### config.mk
export PLATFORM = ihp-sg13g2
export DESIGN_NAME = sar_result_capture_flat
export DESIGN_NICKNAME = d
export VERILOG_FILES = /design/src/rtl/sar_result_capture_if.sv /design/src/rtl/sar_result_capture.sv /design/src/flat_wrapper.sv
export SDC_FILE = /design/constraint.sdc
export NUM_CORES = 1
export LEC_CHECK = 0
export BUFFER_PORTS_ARGS = -buffer_cell sg13g2_buf_4
export CELL_PAD_IN_SITES_DETAIL_PLACEMENT = 0
export CELL_PAD_IN_SITES_GLOBAL_PLACEMENT = 1
export CORE_ASPECT_RATIO = 1.75
export CORE_MARGIN = 20
export CORE_UTILIZATION = 39
export DETAILED_ROUTE_END_ITERATION = 7
export GPL_TIMING_DRIVEN = 0
export PLACE_DENSITY = 0.74
export SKIP_CTS_REPAIR_TIMING = 1
export SKIP_LAST_GASP = 1
export SLEW_MARGIN = 0
export SYNTH_ARGS = -nofsm -noshare
export SYNTH_HDL_FRONTEND = slang
export SYNTH_SLANG_ARGS = --single-unit
### constraint.sdc
create_clock -name clock -period 5 [get_ports clock]
set_input_delay 0.75 -clock clock [delete_from_list [all_inputs] [get_ports clock]]
set_output_delay 0.75 -clock clock [all_outputs]
set_load 0.05 [all_outputs]
### src/rtl/sar_result_capture_if.sv
// Output stream of sar_result_capture: averaged word at the FIFO head with valid/ready.
// out_tstamp exists only when SAR_CAPTURE_TIMESTAMP_EN is defined.
interface sar_result_capture_if #(
  parameter int DATA_W = 11
);
  logic [DATA_W-1:0] out_data;
  logic              out_valid;
  logic              out_ready;
`ifdef SAR_CAPTURE_TIMESTAMP_EN
  logic [15:0]       out_tstamp;
`endif

  modport master (
    output out_data,
    output out_valid,
`ifdef SAR_CAPTURE_TIMESTAMP_EN
    output out_tstamp,
`endif
    input  out_ready
  );

  modport slave (
    input  out_data,
    input  out_valid,
`ifdef SAR_CAPTURE_TIMESTAMP_EN
    input  out_tstamp,
`endif
    output out_ready
  );
endinterface

### src/rtl/sar_result_capture.sv
// Captures SAR results on conv_done rising edges, averages 2^AVG_LOG2 samples (round-half-up)
// and streams them through a small FIFO with drop accounting. Optional: SAR_CAPTURE_TIMESTAMP_EN.
module sar_result_capture #(
  parameter int DATA_W     = 11,
  parameter int AVG_LOG2   = 2,
  parameter int FIFO_DEPTH = 4
) (
  input  logic                        clock,
  input  logic                        reset,
  input  logic                        enable,
  input  logic                        conv_done,
  input  logic [DATA_W-1:0]           result,
  input  logic                        clr_status,
  sar_result_capture_if.master        out_if,
  output logic [$clog2(FIFO_DEPTH):0] fifo_level,
  output logic                        overflow,
  output logic [7:0]                  drop_count
);

  localparam int ACC_W = DATA_W + AVG_LOG2;
  localparam int CNT_W = (AVG_LOG2 > 0) ? AVG_LOG2 : 1;
  localparam int PTR_W = $clog2(FIFO_DEPTH);
  localparam int LVL_W = PTR_W + 1;
  localparam logic [CNT_W-1:0] CNT_LAST = CNT_W'((2 ** AVG_LOG2) - 1);
  localparam logic [ACC_W-1:0] ROUND    = ACC_W'((2 ** AVG_LOG2) / 2);
  localparam logic [LVL_W-1:0] LVL_FULL = LVL_W'(FIFO_DEPTH);

  logic              done_d_r;
  logic [ACC_W-1:0]  acc_r;
  logic [CNT_W-1:0]  cnt_r;
  logic [DATA_W-1:0] mem_r [FIFO_DEPTH];
  logic [PTR_W-1:0]  wr_ptr_r;
  logic [PTR_W-1:0]  rd_ptr_r;
  logic [LVL_W-1:0]  level_r;
  logic              valid_r;
  logic              overflow_r;
  logic [7:0]        drop_cnt_r;

  logic              edge_s;
  logic              final_s;
  logic [ACC_W-1:0]  sum_s;
  logic [DATA_W-1:0] push_word_s;
  logic              push_s;
  logic              pop_s;
  logic              full_s;
  logic              wr_en_s;
  logic              drop_s;
  logic [LVL_W-1:0]  level_nxt_s;
  logic [7:0]        drop_base_s;
  logic [7:0]        drop_nxt_s;
  logic              ovf_nxt_s;

  // Edge detection, averaging datapath and FIFO/status next-state decode.
  always_comb begin
    edge_s      = conv_done & ~done_d_r & enable;
    final_s     = (cnt_r == CNT_LAST);
    // Sum of 2^AVG_LOG2 DATA_W-bit samples plus half an LSB always fits in ACC_W.
    sum_s       = acc_r + ACC_W'(result);
    push_word_s = DATA_W'((sum_s + ROUND) >> AVG_LOG2);
    push_s      = edge_s & final_s;
    pop_s       = valid_r & out_if.out_ready;
    full_s      = (level_r == LVL_FULL);
    wr_en_s     = push_s & (~full_s | pop_s);
    drop_s      = push_s & full_s & ~pop_s;

    if (wr_en_s && !pop_s) begin
      level_nxt_s = level_r + LVL_W'(1);
    end else if (pop_s && !wr_en_s) begin
      level_nxt_s = level_r - LVL_W'(1);
    end else begin
      level_nxt_s = level_r;
    end

    // The clear takes effect before a coincident drop is counted.
    if (clr_status) begin
      drop_base_s = 8'd0;
    end else begin
      drop_base_s = drop_cnt_r;
    end
    if (drop_s && (drop_base_s != 8'hFF)) begin
      drop_nxt_s = drop_base_s + 8'd1;
    end else begin
      drop_nxt_s = drop_base_s;
    end
    if (drop_s) begin
      ovf_nxt_s = 1'b1;
    end else if (clr_status) begin
      ovf_nxt_s = 1'b0;
    end else begin
      ovf_nxt_s = overflow_r;
    end
  end

  // Edge history and accumulator; done_d resets high so a level already high at release is no edge.
  always_ff @(posedge clock) begin
    if (reset) begin
      done_d_r <= 1'b1;
      acc_r    <= '0;
      cnt_r    <= '0;
    end else begin
      done_d_r <= conv_done;
      if (!enable) begin
        acc_r <= '0;
        cnt_r <= '0;
      end else if (edge_s && !final_s) begin
        acc_r <= sum_s;
        cnt_r <= cnt_r + CNT_W'(1);
      end else if (edge_s) begin
        acc_r <= '0;
        cnt_r <= '0;
      end else begin
        acc_r <= acc_r;
        cnt_r <= cnt_r;
      end
    end
  end

  // FIFO storage, pointers, occupancy and sticky status.
  always_ff @(posedge clock) begin
    if (reset) begin
      for (int i = 0; i < FIFO_DEPTH; i++) begin
        mem_r[i] <= '0;
      end
      wr_ptr_r   <= '0;
      rd_ptr_r   <= '0;
      level_r    <= '0;
      valid_r    <= 1'b0;
      overflow_r <= 1'b0;
      drop_cnt_r <= 8'd0;
    end else begin
      if (wr_en_s) begin
        mem_r[wr_ptr_r] <= push_word_s;
        wr_ptr_r        <= wr_ptr_r + PTR_W'(1);
      end
      if (pop_s) begin
        rd_ptr_r <= rd_ptr_r + PTR_W'(1);
      end
      level_r    <= level_nxt_s;
      valid_r    <= (level_nxt_s != '0);
      overflow_r <= ovf_nxt_s;
      drop_cnt_r <= drop_nxt_s;
    end
  end

`ifdef SAR_CAPTURE_TIMESTAMP_EN
  logic [15:0] tstamp_r;
  logic [15:0] ts_mem_r [FIFO_DEPTH];

  // Free-running timestamp; the final-sample edge cycle value travels with its word.
  always_ff @(posedge clock) begin
    if (reset) begin
      tstamp_r <= 16'd0;
      for (int i = 0; i < FIFO_DEPTH; i++) begin
        ts_mem_r[i] <= 16'd0;
      end
    end else begin
      tstamp_r <= tstamp_r + 16'd1;
      if (wr_en_s) begin
        ts_mem_r[wr_ptr_r] <= tstamp_r;
      end
    end
  end

  assign out_if.out_tstamp = ts_mem_r[rd_ptr_r];
`endif

  assign out_if.out_data  = mem_r[rd_ptr_r];
  assign out_if.out_valid = valid_r;
  assign fifo_level       = level_r;
  assign overflow         = overflow_r;
  assign drop_count       = drop_cnt_r;

endmodule

### src/flat_wrapper.sv
// flat-port wrapper written by rule: the top's interface ports become plain ports
module sar_result_capture_flat 
#(
  parameter int DATA_W     = 11,
  parameter int AVG_LOG2   = 2,
  parameter int FIFO_DEPTH = 4
)
  (clock, reset, enable, conv_done, result, clr_status, fifo_level, overflow, drop_count, out_if_out_data, out_if_out_valid, out_if_out_ready);
  sar_result_capture_if #(.DATA_W(DATA_W)) out_if_i ();
  input  logic clock;
  input  logic reset;
  input  logic enable;
  input  logic conv_done;
  input  logic [DATA_W-1:0] result;
  input  logic clr_status;
  output logic [$clog2(FIFO_DEPTH):0] fifo_level;
  output logic overflow;
  output logic [7:0] drop_count;
  output wire logic [$bits(out_if_i.out_data)-1:0] out_if_out_data;
  output wire logic [$bits(out_if_i.out_valid)-1:0] out_if_out_valid;
  input wire logic [$bits(out_if_i.out_ready)-1:0] out_if_out_ready;
  assign out_if_out_data = out_if_i.out_data;
  assign out_if_out_valid = out_if_i.out_valid;
  assign out_if_i.out_ready = out_if_out_ready;
  sar_result_capture #(.DATA_W(DATA_W), .AVG_LOG2(AVG_LOG2), .FIFO_DEPTH(FIFO_DEPTH)) u_core (.clock(clock), .reset(reset), .enable(enable), .conv_done(conv_done), .result(result), .clr_status(clr_status), .out_if(out_if_i), .fifo_level(fifo_level), .overflow(overflow), .drop_count(drop_count));
endmodule
Word-level counts from Yosys, hierarchy flattened
Memory sizes are Yosys's and may differ from the RTL's. A register that Yosys moved wholly into a read port is not among the register bits.
Index checks and enable logic that the tools add are counted.
{"block": "totals", "ff_bits": 33, "ram_bits": 44, "inputBits": 17, "output_inout_bits": 24, "word_cells": 65, "memories": 1}
{"block": "classes", "n_addsub": 8, "n_eq_ne": 3, "muxes": 20, "bitwise": 12, "reduce_logical": 12}
{"name": "u_core.mem_r", "depth": 4, "word_bits": 11, "rd": 1, "rd_clocked_by_memory_dff": 1, "write_ports": 4, "line_no": "sar_result_capture.sv:31", "text": "logic [DATA_W-1:0] mem_r [FIFO_DEPTH];"}
{"cell": "13-bit two-way mux", "n": 2}
{"cell": "8-bit two-way mux", "n": 2}
{"cell": "13-bit by 11-bit adder with 13-bit output", "n": 1}
{"cell": "13-bit by 2-bit adder with 13-bit output (second input constant)", "n": 1}
{"cell": "11-bit two-way mux", "n": 1}
{"cell": "11-bit OR reduction", "n": 1}
{"cell": "2-bit two-way mux", "n": 5}
{"cell": "8-bit by 1-bit adder with 8-bit output (second input constant)", "n": 1}
{"cell": "1-bit two-way mux", "n": 8}
{"cell": "8-bit != test (second input constant)", "n": 1}
{"cell": "1-bit bitwise AND", "n": 7}
{"cell": "2-bit by 1-bit adder with 2-bit output (second input constant)", "n": 3}
{"cell": "3-bit two-way mux", "n": 2}
{"cell": "1-bit logical AND", "n": 4}
{"cell": "1-bit inverter", "n": 4}
{"cell": "2-bit nonzero test", "n": 2}
{"cell": "3-bit by 1-bit adder with 3-bit output (second input constant)", "n": 1}
{"cell": "3-bit == test (second input constant)", "n": 1}
{"cell": "1-bit logical NOT", "n": 3}
{"cell": "3-bit nonzero test", "n": 1}
{"cell": "3-bit by 1-bit subtractor with 3-bit output (second input constant)", "n": 1}
{"cell": "2-bit == test (second input constant)", "n": 1}
{"cell": "2-bit OR reduction", "n": 1}
{"cell": "1-bit OR", "n": 1}

Logic depth before layout (Yosys ltp)
Gate-level depths: netlist of the first run.
{"block": "logic_depth", "depth_word": 10, "mapped_depth": 14, "depth_no_buf": 10}

Least setup slack after synthesis of the first run
OpenSTA, ideal clock, no wires.
{"block": "synth_timing", "path_kind": "input to register", "startpoint": "input result[1]", "endpoint": "memory u_core.mem_r[0][10]", "setup_ns": 0.117, "arrival_ns": 2.431, "required_ns": 4.883, "path_slack_ns": 2.452, "stages": 13, "path_cell_list": "buf_16 a22oi_1 o21ai_1 nand4_1 a21oi_1 a221oi_1 or4_1 nor4_2 and4_1 buf_8 buf_16 a221oi_1 and2_1"}
{"element": "from (decl)", "line_no": "flat_wrapper.sv:14", "text": "input logic [DATA_W-1:0] result;"}
{"element": "to (decl)", "line_no": "sar_result_capture.sv:31"}

==> results of run 1 <==
[synthesized netlist by cell type]
cell / n
nand2_1: 67
buf_16: 3
or2_1: 17
xnor2_1: 24
tiehi: 1
nor4_1: 6
nand2b_1: 5
buf_8: 2
and2_1: 21
nand3_1: 26
nor3_1: 18
or4_1: 1
nand3b_1: 9
mux4_1: 11
inv_1: 16
and3_1: 11
o21ai_1: 55
buf_1: 36
nor2_2: 1
a21o_1: 6
a21o_2: 1
nor3_2: 3
buf_4: 7
buf_2: 3
dfrbpq_1: 79
a221oi_1: 8
xor2_1: 12
or3_1: 4
nor2b_1: 15
and4_1: 1
nor4_2: 1
nor2_1: 61
a22oi_1: 18
nand4_1: 11
a21oi_2: 3
mux2_1: 18
a21oi_1: 29
or3_2: 4
[registers in the layout, indices dropped and copies added (netlist names), named ones only]
| signal | flops |
|---|---|
| u_core.wr_ptr_r | 2 |
| u_core.done_d_r | 1 |
| u_core.overflow | 1 |
| u_core.out_if.out_valid | 1 |
| u_core.drop_count | 8 |
| u_core.rd_ptr_r | 2 |
| u_core.cnt_r | 2 |
| u_core.fifo_level | 3 |
| u_core.acc_r | 13 |
| u_core.mem_r | 44 |
[cell families (layout without fill, tap and decap cells)]
kind of cell    count (synthesis)  count (layout)
xor+xnor                       36              36
compound gates                120             120
mux                            29              29
simple gates                  282             282
other cells                     1              79
flops                          79              79
buf+inv                        67             149
[per-stage QoR]
stage | total power, mW | hold slack, ns
finish | 1.676 | 0.2908
global route | 1.725 | 0.3047
CTS | 1.687 | 0.2920
detailed placement | 0.9888 | 0.2838
global placement | 0.9833 | 0.2745
floorplan | 0.9554 | 0.2625
[metal layers]
| layer | global-route usage | part of all wire | routed length, um |
|---|---|---|---|
| Metal5 | 0 | 0 | 0 |
| Metal4 | 0 | 0.051 | 1078 |
| Metal3 | 0.09279 | 0.35 | 7366 |
| Metal2 | 0.2199 | 0.60 | 12600 |
[power by group through the flow]
stage               clock network (mW)  registers (mW)  logic, mW
floorplan                            0           0.882     0.0732
global placement                     0           0.876      0.108
detailed placement                   0           0.876      0.113
CTS                              0.706           0.868      0.113
global route                     0.733           0.868      0.124
finish                           0.694           0.868      0.113
[final cells by class]
cell class                      instances  area (um2)
Buffer                                 51       573.4
Timing Repair Buffer                   64       711.2
Inverter                               16       87.09
Fill cell                            1400       12000
Multi-Input combinational cell        467        4990
Tie cell                               79       573.4
Clock inverter                          1       5.443
Sequential cell                        79        3870
Clock buffer                           17       749.3
[worst min path at each step]
stage                        from                  to  slack, ns  depth (start not counted)
6_report       u_core.mem_r[3][1]  u_core.mem_r[3][1]       0.29                          2
3_5_place_dp   u_core.mem_r[3][1]  u_core.mem_r[3][1]       0.28                          2
5_1_grt        u_core.mem_r[3][1]  u_core.mem_r[3][1]       0.30                          2
4_1_cts        u_core.mem_r[3][1]  u_core.mem_r[3][1]       0.29                          2
2_1_floorplan  u_core.mem_r[3][1]  u_core.mem_r[3][1]       0.26                          2
3_3_place_gp   u_core.mem_r[1][6]  u_core.mem_r[1][6]       0.27                          2
[worst max-delay path: cells and delay by family]
kind            cells  cell delay [ns]
compound gates      6             1.08
buf+inv             4             0.42
simple gates        4             0.84
==> results.md, run 1 <==
- The flow ran to the end, but the final reports show violations.
- The checks that failed: max-fanout violations.
- The proportion of netlist area held by the largest area contributor is 0.4062.
- The TritonCTS clock tree is done.
- The initial core utilization is 0.4044.
- The largest vdd supply drop is 5010 uV.
- The initial antenna violation count is 0.
- The startpoint-to-endpoint class of the critical path is primary input to flip-flop.
- Of the total power, the clock network draws 0.414.
- The share of total power dissipated in combinational logic is 0.068.
- The critical path data arrival time is 3.07 ns.
- For this run, the slowest stage of the critical path takes 0.27 ns.
- The worst path required time is 5.16 ns.
- The share of the Yosys chip area taken by registers is 0.4062.
- The number of global-route vias before repair is 4586.
- The number of max-fanout violations in the final report came to 1.
- The remaining number of nets flagged by the antenna check after routing is 0.
- The share of the synthesized area in compound gates (AO/OA/AOI/OAI) is 0.1268.
- Setup repair after global routing left no endpoint under its margin.
- Clock tree synthesis found a total of 79 sinks.
- The minimum period implied by the final worst setup slack is 2.907 ns.
- The launching point of the worst reg2reg path is u_core.acc_r[1].
- The H-tree level count is 4.
- The worst-path cell with the longest stage delay is nand4_1.
- Once detailed placement completed, the half-perimeter wirelength came to 16.87 mm.
- The number of failing setup endpoints in the final timing report is 0.
- Summing all non-filler instances in the final layout gives an area of 0.01156 mm2.
- The worst-case headroom to the max-slew limit is 0.8073.
- The number of maximum-capacitance constraint violations is 0.
- The first global-routing pass estimated 32.26 mm of wire.
- The post-synthesis sequential element count is 79.
- The buffer depth of the longest clock path is 2.
- The parity-gate share of the synthesized area counting xor and xnor cells is 0.05485.
- The overall overflow remaining after global route is 0.
- After the first detailed-routing iteration, the DRC count stood at 281.
- The cell area that synthesis handed to floorplanning was 0.009527 mm2.
- The tree is rooted in a buf_8.
- Measured against the total synthesized area, the mux share comes to 0.07828.
- In the layout the commonest cells are dfrbpq_1, tiehi, nand2_1.
- For the final routed database, the setup TNS stands at 0 ns.
- The clock slew at the register clock pins of the worst setup and hold paths is 0.03 ns.
- The nature of the critical path startpoint is a primary input.
- Of the total power, the share spent switching nets is 0.1690.
- In this run the worst path has a maximum fanout of 8.
- The instance area at placement is 0.01080 mm2.
- Setup slack on the worst reg-to-reg path comes out at 2.32 ns.
- 0 antenna diodes ended up in the layout.
- The residual DRC count is 0.
- By area, the combinational part of the netlist is dominated by simple AND/OR/NAND/NOR gates.
- Of the cells placed in the final design, the portion with a size suffix greater than 1 is 0.1021.
- The row count is 53.
- The area growth from synthesis to layout is 21.33%.
- In this run the worst setup path begins at result[0].
- The share of the cycle needed by the critical path after routing is 0.5814.
- Cell internal power was estimated by the tool at 1.392 mW.
- The count of pins over their slew limit is 0.
- The number of I/O pins is 41.
- During placement, the flow inserted port buffers numbering 34.
- The maximum number of pins on one net before global-route repair is 17.
- In this run the power spent charging and discharging nets is 0.2832 mW.
- The leakage power is 810.2 nW.
- After detailed routing, the average wire length per cell comes to 27.19 um.
- The flow inserted 0 tap cells.
- Once placement completed, the tool counted placed cells totaling 756.
- The areal power density over the cells is 145.0 mW/mm2.
- The final wirelength is 21.04 mm.
- After synthesis, the cell types taking the most area are dfrbpq_1, o21ai_1, nand2_1.
- The detailed-routing iteration count for the pre-antenna-repair pass is 4.
- The termination of the worst setup path is u_core.mem_r[3][9].
- The capturing element type of the critical path is a flip-flop.
- The width of the die is 158.2 um.
- The clock buffer count from CTS is 17.
- At the end of the flow, the number of nets in the layout was 792.
- Prior to clock tree synthesis, the placed netlist has a worst setup slack of 1.779 ns.
- For this run, the number of Yosys warnings is 1.
- In this run the critical register-to-register path is captured at u_core.mem_r[3][9].
- The biggest area contributor in the post-synthesis netlist is dfrbpq_1.
- Summing over every cut layer, the via total after detailed routing is 4831.
- The signal on the critical path passes through buf_4 > a22oi_1 > o21ai_1 > nand4_1 > a21o_1 > a221oi_1 > a221oi_1 > nor4_2 > and4_1 > buf_8 > buf_16 > buf_1 > a21o_2 > nand4_1.
- In this run the standard cell core region covers 0.02356 mm2.
- The path class of the lowest-slack min-delay path is flip-flop to flip-flop.
- The latest clock arrival within the worst-skew pair is 0.30 ns.
- The global placement routability congestion is 0.4678.
- Between clock sinks in the finished design, the worst skew comes to 0.003269 ns.
- Derived from the worst setup path, the maximum achievable clock frequency is 344.0 MHz.
- The number of distinct library cells after synthesis is 38.
- The final worst slack is 2.093 ns.
- Synthesis produced 614 cells.
- The final-report hold violation count is 0.
- The per-cell via count in the routed design is 6.242.
- For this run, the share of the core covered by cells in the final layout is 0.4906.
- The die is 246.8 um tall.
- The transition at the pin with the smallest max-transition slack is 0.4831 ns.
- For the worst flop-to-flop path, the logic depth is 14.
- The share of total power in sequential cells is 0.518.
- The floorplan step defined a die boundary enclosing 0.03903 mm2.
- Of the total synthesized cell area, the portion taken by AND, OR, NAND and NOR gates is 0.2638.
- The finished layout holds 774 standard cells, fillers aside.
- The total track usage is 0.07520.
- The post-synthesis average cell area is 15.52 um2.
(Power assumes the default switching activity.)
==> run 2, diff against run 1 <==
==> constraint.sdc (replaced) <==
create_clock -name clock -period 2.7 [get_ports clock]
set_input_delay 0.405 -clock clock [delete_from_list [all_inputs] [get_ports clock]]
set_output_delay 0.405 -clock clock [all_outputs]
set_load 0.05 [all_outputs]
==> run 2 against run 1 <==
  * The run still ends with max-fanout violations unresolved
  * Count of clock-buffer cells in the layout did not move
  * Sequential power rose by 85%
  * Largest cell class unchanged
  * Sequential cell count did not move
==> results.md, run 2 (synthesis results as in run 1) <==
- The flow ran to the end, but the final reports show violations.
- The checks that failed: max-fanout violations.
- The first global-routing pass estimated 32.26 mm of wire.
- The capturing element type of the critical path is a flip-flop.
- The cell type with the highest occurrence count on the critical path is buf_2.
- For this run, the slowest stage of the critical path takes 0.21 ns.
- The worst-path maximum fanout is 8.
- The post-DP HPWL is 16.87 mm.
- The nature of the critical path startpoint is a flip-flop.
- For this run, design rule violations remaining after detail routing come to 0.
- The final layout contains routed wiring with a total length of 21.17 mm.
- The starting DRC count in detailed routing is 332.
- The endpoint of the worst register-to-register path is u_core.mem_r[3][9].
- After clock tree synthesis, the clock-pin slew on the worst setup and hold paths is 0.03 ns.
- The row count is 53.
- The setup clock skew after layout is 0.005397 ns.
- The power after layout is 3.106 mW.
- At the pin with the least slew margin, the transition time is 0.4896 ns.
- The worst hold path begins at clr_status.
- At the worst endpoint, the required time is 2.86 ns.
- Across the VDD grid, the largest voltage drop is 9287 uV.
- The number of cells on the worst reg-to-reg path is 18.
- Along the worst hold path, the cell count comes to 2.
- The finished layout holds 786 standard cells, fillers aside.
- Static timing analysis puts the maximum clock frequency at 396.9 MHz.
- The die extent in y is 246.8 um.
- The tap cell count is 0.
- The final-stage net count is 804.
- The register with the most flip-flops in the layout has 44 of them.
- The areal power density over the cells is 266.3 mW/mm2.
- The analysis attributes to cell leakage a power of 804.0 nW.
- The number of diodes is 0.
- The total track usage is 0.07520.
- The congestion estimate from routability-driven global placement came to 0.4678.
- The path class of the lowest-slack min-delay path is primary input to flip-flop.
- The area overhead of the layout relative to synthesis is 22.42%.
- 41 I/O pins were placed.
- The clock buffer count from CTS is 17.
- Entering global routing, the biggest net connects 17 pins.
- Across all layers, the routed design uses 4873 vias.
- The later pin in the worst-skew pair is clocked with a latency of 0.30 ns.
- Summing all multi-input logic gate instances after layout gives 0.005000 mm2.
- The number of global-route vias before repair came to 4586.
- The clock root buffer master is buf_8.
- Headroom to the max-slew limit came out at 0.8047.
- In this run the remaining antenna-violating nets after routing total 0.
- Setup violations remaining at the end of the flow were counted as 0.
- TritonCTS built the clock tree.
- The top cell types in the final layout, fill and taps aside, are dfrbpq_1, tiehi, buf_1.
- The worst-path cell with the longest stage delay is dfrbpq_1.
- The longest clock path from root to sink contains 2 buffers.
- Max-cap violations in this run came to 0.
- Counting the fill cells in the layout gives 1399.
- Summing all flip-flop and latch instances after layout gives 0.003870 mm2.
- Dividing the detail-routed wire length by the instance count gives 26.94 um.
- The setup slack on the worst flop-to-flop path is 0.18 ns.
- The initial antenna violation count came to 0.
- The count of pins over their slew limit is 0.
- The cell total after placement is 756.
- The signal on the critical path passes through buf_16 > a22oi_1 > o21ai_1 > buf_2 > nand4_1 > buf_2 > buf_1 > a21oi_2 > a221oi_1 > buf_2 > o21ai_1 > or3_1 > and4_1 > buf_8 > buf_16 > buf_1 > a21o_2 > nand4_1.
- The die covers 0.03903 mm2.
- Together, buffers and inverters on the worst path number 8.
- The launching point of the worst reg2reg path is u_core.acc_r[1].
- The category of cells accounting for the largest share of critical-path delay is buffers and inverters.
- The share of the cycle needed by the critical path after routing is 0.9331.
- The first detailed-routing pass took 4 iterations.
- Using the TritonRoute via totals, the vias-per-cell ratio works out to 6.200.
- The startpoint-to-endpoint class of the critical path is flip-flop to flip-flop.
- Setup repair after global routing left no endpoint under its margin.
- The final-report hold violation count was 0.
- The width of the die is 158.2 um.
- The clock drives 79 sinks.
- The count of buffers added on input and output ports is 34.
- Global routing finished with a remaining overflow of 0.
- Data on the critical path arrives at its endpoint at 2.68 ns.
- The minimum period implied by the final worst setup slack is 2.519 ns.
- The core region is 0.02356 mm2.
- For this configuration, the core starts out at a cell density of 0.4044.
- The number of max-fanout violations in the final report is 1.
- The worst hold endpoint is u_core.drop_count[4].
- The H-tree generated during clock tree synthesis spans 4 levels.
- Of the cells placed in the final design, the portion with a size suffix greater than 1 is 0.1069.
- The most flop-heavy register is u_core.mem_r.
==> run 2: cell count changes in the layout (fill, tap and decap cells not counted), sizes merged <==
cell  before  now
buf      132  144
==> run 2: how the worst max path moves through the flow <==
| stage | startpoint | to | slack, ns | cells after the start |
|---|---|---|---|---|
| floorplan | result[1] | u_core.mem_r[0][10] | 0.50 | 13 |
| global placement | result[0] | u_core.mem_r[3][9] | 0.13 | 13 |
| detailed placement | result[0] | u_core.mem_r[3][9] | -0.18 | 14 |
| CTS | u_core.acc_r[1] | u_core.mem_r[3][9] | -0.003 | 14 |
| global route | u_core.acc_r[1] | u_core.mem_r[3][9] | 0.007 | 16 |
| finish | u_core.acc_r[1] | u_core.mem_r[3][9] | 0.18 | 18 |
==> run 2: cell type report <==
cell class,count,area share
Inverter,16,0.007467
Timing Repair Buffer,76,0.06892
Multi-Input combinational cell,467,0.4287
Sequential cell,79,0.3318
Clock buffer,17,0.06425
Buffer,51,0.04916
Tie cell,79,0.04916
Clock inverter,1,0.0004667
==> run 2: where the power goes <==
part / switching (mW) / internal, mW
Sequential: 0.00580 / 1.60
Combinational: 0.122 / 0.0907
Clock: 0.398 / 0.887
==> run 2: worst reg2reg max path: stages (launching register included) <==
cell      delay, ns
dfrbpq_1       0.21
buf_16         0.09
a22oi_1        0.10
o21ai_1        0.12
buf_2          0.12
nand4_1        0.09
buf_2          0.11
buf_1          0.07
a21oi_2        0.11
a221oi_1       0.07
buf_2          0.12
o21ai_1        0.22
or3_1          0.20
and4_1         0.18
buf_8          0.09
buf_16         0.07
buf_1          0.20
a21o_2         0.14
nand4_1        0.08
==> run 2: layer usage <==
metal | global-route usage | vias up | wire [um]
Metal2 | 0.2199 | 2226 | 12820
Metal3 | 0.09279 | 174 | 7419
Metal1 | - | 2471 | -
Metal4 | 0 | 2 | 921
Metal5 | 0 | - | 12
==> run 2: metrics by stage <==
stage	hold WS (ns)	setup TNS [ns]	cell area [um2]	util	setup WS [ns]
4_1_cts	0.2358	-0.002868	11560	0.4906	-0.002868
3_3_place_gp	0.2745	0	10590	0.4494	0.1326
2_1_floorplan	0.2625	0	10090	-	0.4970
5_1_grt	0.2295	0	11660	0.4950	0.007244
6_report	0.2559	0	11660	0.4950	0.1805
3_5_place_dp	0.2838	-0.8998	10800	0.4586	-0.1757
==> run 3, diff against run 2 <==
--- a/config.mk
+++ b/config.mk
@@ -8,7 +8,7 @@
 export BUFFER_PORTS_ARGS = -buffer_cell sg13g2_buf_4
 export CELL_PAD_IN_SITES_DETAIL_PLACEMENT = 0
 export CELL_PAD_IN_SITES_GLOBAL_PLACEMENT = 1
-export CORE_ASPECT_RATIO = 1.75
+export CORE_ASPECT_RATIO = 0.5
 export CORE_MARGIN = 20
 export CORE_UTILIZATION = 39
 export DETAILED_ROUTE_END_ITERATION = 7
==> constraint.sdc (replaced) <==
create_clock -name clock -period 2.5 [get_ports clock]
set_input_delay 0.375 -clock clock [delete_from_list [all_inputs] [get_ports clock]]
set_output_delay 0.375 -clock clock [all_outputs]
set_load 0.05 [all_outputs]
==> run 3 against run 2 <==
  * The flow still finishes with violations (max-fanout violations)
  * Count of clock-buffer cells in the layout unchanged
  * Non-clock buffer count decreased by 5
  * Critical path type unchanged
  * First-iteration DRC count decreased by 45%
  * Combinational power increased by 6%
  * Highest routed layer is now Metal4
==> results.md, run 3 (synthesis results as in run 1) <==
- Setup slack on the critical path of the routed design comes to 0.1620 ns.
- After the first detailed-routing iteration, the DRC count stood at 184.
- The share of total power in sequential cells is 0.518.
- Relative to the synthesized area, the layout overhead comes to 22.03%.
- For this run, the total global-route usage over all layers was measured as 0.06694.
- The count of pins over their slew limit came to 0.
- Measured in cells, the most critical reg-to-reg path has a length of 15.
- In the global route stage, Metal4 resource usage came out at 0.
- The clock buffer count from CTS is 17.
- The largest vdd supply drop is 4826 uV.
- The worst hold path depth is 2.
- For the worst setup path, the data required time is 2.65 ns.
- The analysis attributes to net switching a power of 0.5685 mW.
- The nature of the critical path startpoint is a flip-flop.
- The startpoint-to-endpoint class of the critical path is flip-flop to flip-flop.
- The path class of the lowest-slack min-delay path is primary input to flip-flop.
- The areal power density over the cells is 288.5 mW/mm2.
- The initial core utilization is 0.4077.
- The finished cells cover 0.01163 mm2.
- The leakage power is 793.9 nW.
- Of the total power, the share spent switching nets is 0.1695.
- Of all nets on the critical path, the largest fanout is 8.
- The checks that failed: max-fanout violations.
- After detailed routing, the number of vias per cell comes to 5.849.
- The detailed-routing iteration count for the pre-antenna-repair pass is 4.
- The setup clock skew after layout is 0.01290 ns.
- Summed over all nets, the half-perimeter wirelength after detailed placement is 15.11 mm.
- The die extent in y is 150.5 um.
- Clock latency on the worst-skew pair, taken at its later pin, is 0.30 ns.
- The run finished, with violations left.
- Measured against its own limit, the worst slew margin works out to 0.8092.
- The number of I/O pins is 41.
- In this run the core area contains 28 standard-cell rows.
- The TritonCTS clock tree is done.
- The tree is rooted in a buf_8.
- The H-tree level count is 4.
- The number of max-fanout violations in the final report is 1.
- The smallest clock period supported by the final layout is computed as 2.338 ns.
- Setup violations remaining at the end of the flow were counted as 0.
- The worst register-to-register path begins at u_core.acc_r[1].
- The number of maximum-capacitance constraint violations is 0.
- Of the available clock period, the critical path in the final layout requires 0.9352.
- The capturing element type of the critical path is a flip-flop.
- The cell total after placement is 756.
- The final cell count without fillers is 781.
- The combinational share of power is 0.067.
- The number of global-route vias before repair is 4766.
- In this run the most critical hold path is launched from clr_status.
- The most flop-heavy register is u_core.mem_r.
- In this run the cell area measured after placement is 0.01080 mm2.
- The total via count in the routed design is 4568.
- Data arrives at the worst endpoint at 2.49 ns.
- The number of diodes is 0.
- Wires add up to 19.39 mm.
- At the placement stage, the worst setup path has a slack of -0.1754 ns.
- The buffer depth of the longest clock path is 2.
- The number of buffers inserted by port buffering is 34.
- The transition at the pin with the smallest max-transition slack is 0.4784 ns.
- The final-stage net count is 799.
- For this run, global-route usage on Metal2 was measured as 0.1577.
- The overall overflow remaining after global route is 0.
- Derived from the worst setup path, the maximum achievable clock frequency is 427.7 MHz.
- The share of layout cells above drive strength 1 is 0.1076.
- The initial antenna violation count is 0.
- Entering global routing, the biggest net connects 17 pins.
- The layer with the highest usage after global routing is Metal2.
- The die footprint is 0.03929 mm2.
- Cell internal power was estimated by the tool at 2.785 mW.
- The floorplan step set the die width to 261.0 um.
- The endpoint of the worst register-to-register path is u_core.mem_r[3][9].
- Tracing the worst setup path back leads to its startpoint at u_core.acc_r[1].
- The first global-routing pass estimated 30.45 mm of wire.
- The worst hold endpoint is u_core.drop_count[6].
- The number of clock sinks seen by CTS is 79.
- The setup check on the worst reg-to-reg path leaves a slack of 0.16 ns.
- In the layout the commonest cells are dfrbpq_1, tiehi, buf_1.
- The residual DRC count is 0.
- After clock tree synthesis, the clock-pin slew on the worst setup and hold paths is 0.03 ns.
- After detailed routing, the average wire length per cell comes to 24.83 um.
- The global routing Metal3 resource utilization is 0.1154.
- The floorplan core area is 0.02337 mm2.
- The share of total power in the clock network is 0.415.
- Once detail routing completed, the nets flagged for antenna violations numbered 0.
- The flow inserted 0 tap cells.
- The final-report hold violation count is 0.
- The register with the most flip-flops in the layout has 44 of them.
- The global placement routability congestion is 0.4812.
-- run 3: cell types whose count changed in the layout (fill, tap and decap cells not counted) --
| cell | delta |
|---|---|
| buf_1 | -5 |
-- run 3: stage by stage --
step | hold slack [ns] | total power [mW] | util | setup TNS (ns)
after floorplan | 0.2625 | 1.911 | - | 0
after global placement | 0.2756 | 1.966 | 0.4530 | 0
after detailed placement | 0.2868 | 1.975 | 0.4623 | -1.099
after CTS | 0.1920 | 3.385 | 0.4946 | -0.06503
after global routing | 0.1879 | 3.463 | 0.4975 | -0.01943
final | 0.2263 | 3.354 | 0.4975 | 0
-- run 3: layout make-up --
type                    count  area, um2
fillers                  1384      11740
multi-input cells         467       5000
flip-flops and latches     79       3870
repair buffers             71      767.5
clock buffers              17      749.3
tie cells                  79      573.4
plain buffers              51      573.4
inverters                  16      87.09
clock inverters             1      5.443
-- run 3: critical path, cell delays in order, from the launching register on --
cell	delay [ns]
dfrbpq_1	0.21
buf_16	0.09
a22oi_1	0.10
o21ai_1	0.21
nand4_1	0.12
buf_2	0.12
a21oi_1	0.14
a221oi_1	0.13
or4_1	0.22
nor4_2	0.18
and4_1	0.22
buf_8	0.09
buf_16	0.06
buf_2	0.12
a21o_2	0.10
nand4_1	0.08
-- run 3: worst max path at each step --
| stage | endpoint | slack (ns) | cells past startpoint |
|---|---|---|---|
| after global placement | u_core.mem_r[0][10] | 0.05 | 13 |
| after detailed placement | u_core.mem_r[3][9] | -0.18 | 14 |
| after CTS | u_core.mem_r[3][9] | -0.04 | 14 |
| final | u_core.mem_r[3][9] | 0.16 | 15 |
| after floorplan | u_core.mem_r[0][10] | 0.33 | 13 |
| after global routing | u_core.mem_r[3][9] | -0.02 | 16 |
-- run 3: power by group through the flow --
stage | sequential, mW | combinational, mW | clock (mW)
after CTS | 1.74 | 0.224 | 1.43
after global placement | 1.75 | 0.215 | 0
after floorplan | 1.76 | 0.146 | 0
after global routing | 1.74 | 0.247 | 1.48
final | 1.74 | 0.226 | 1.39
after detailed placement | 1.75 | 0.223 | 0
-- run 3: per-layer routing --
metal	up-vias	share of wire	wire, um
Metal1	2459	-	-
Metal2	2051	0.52	10010
Metal3	58	0.47	9028
Metal4	0	0.018	357
Metal5	-	0	0
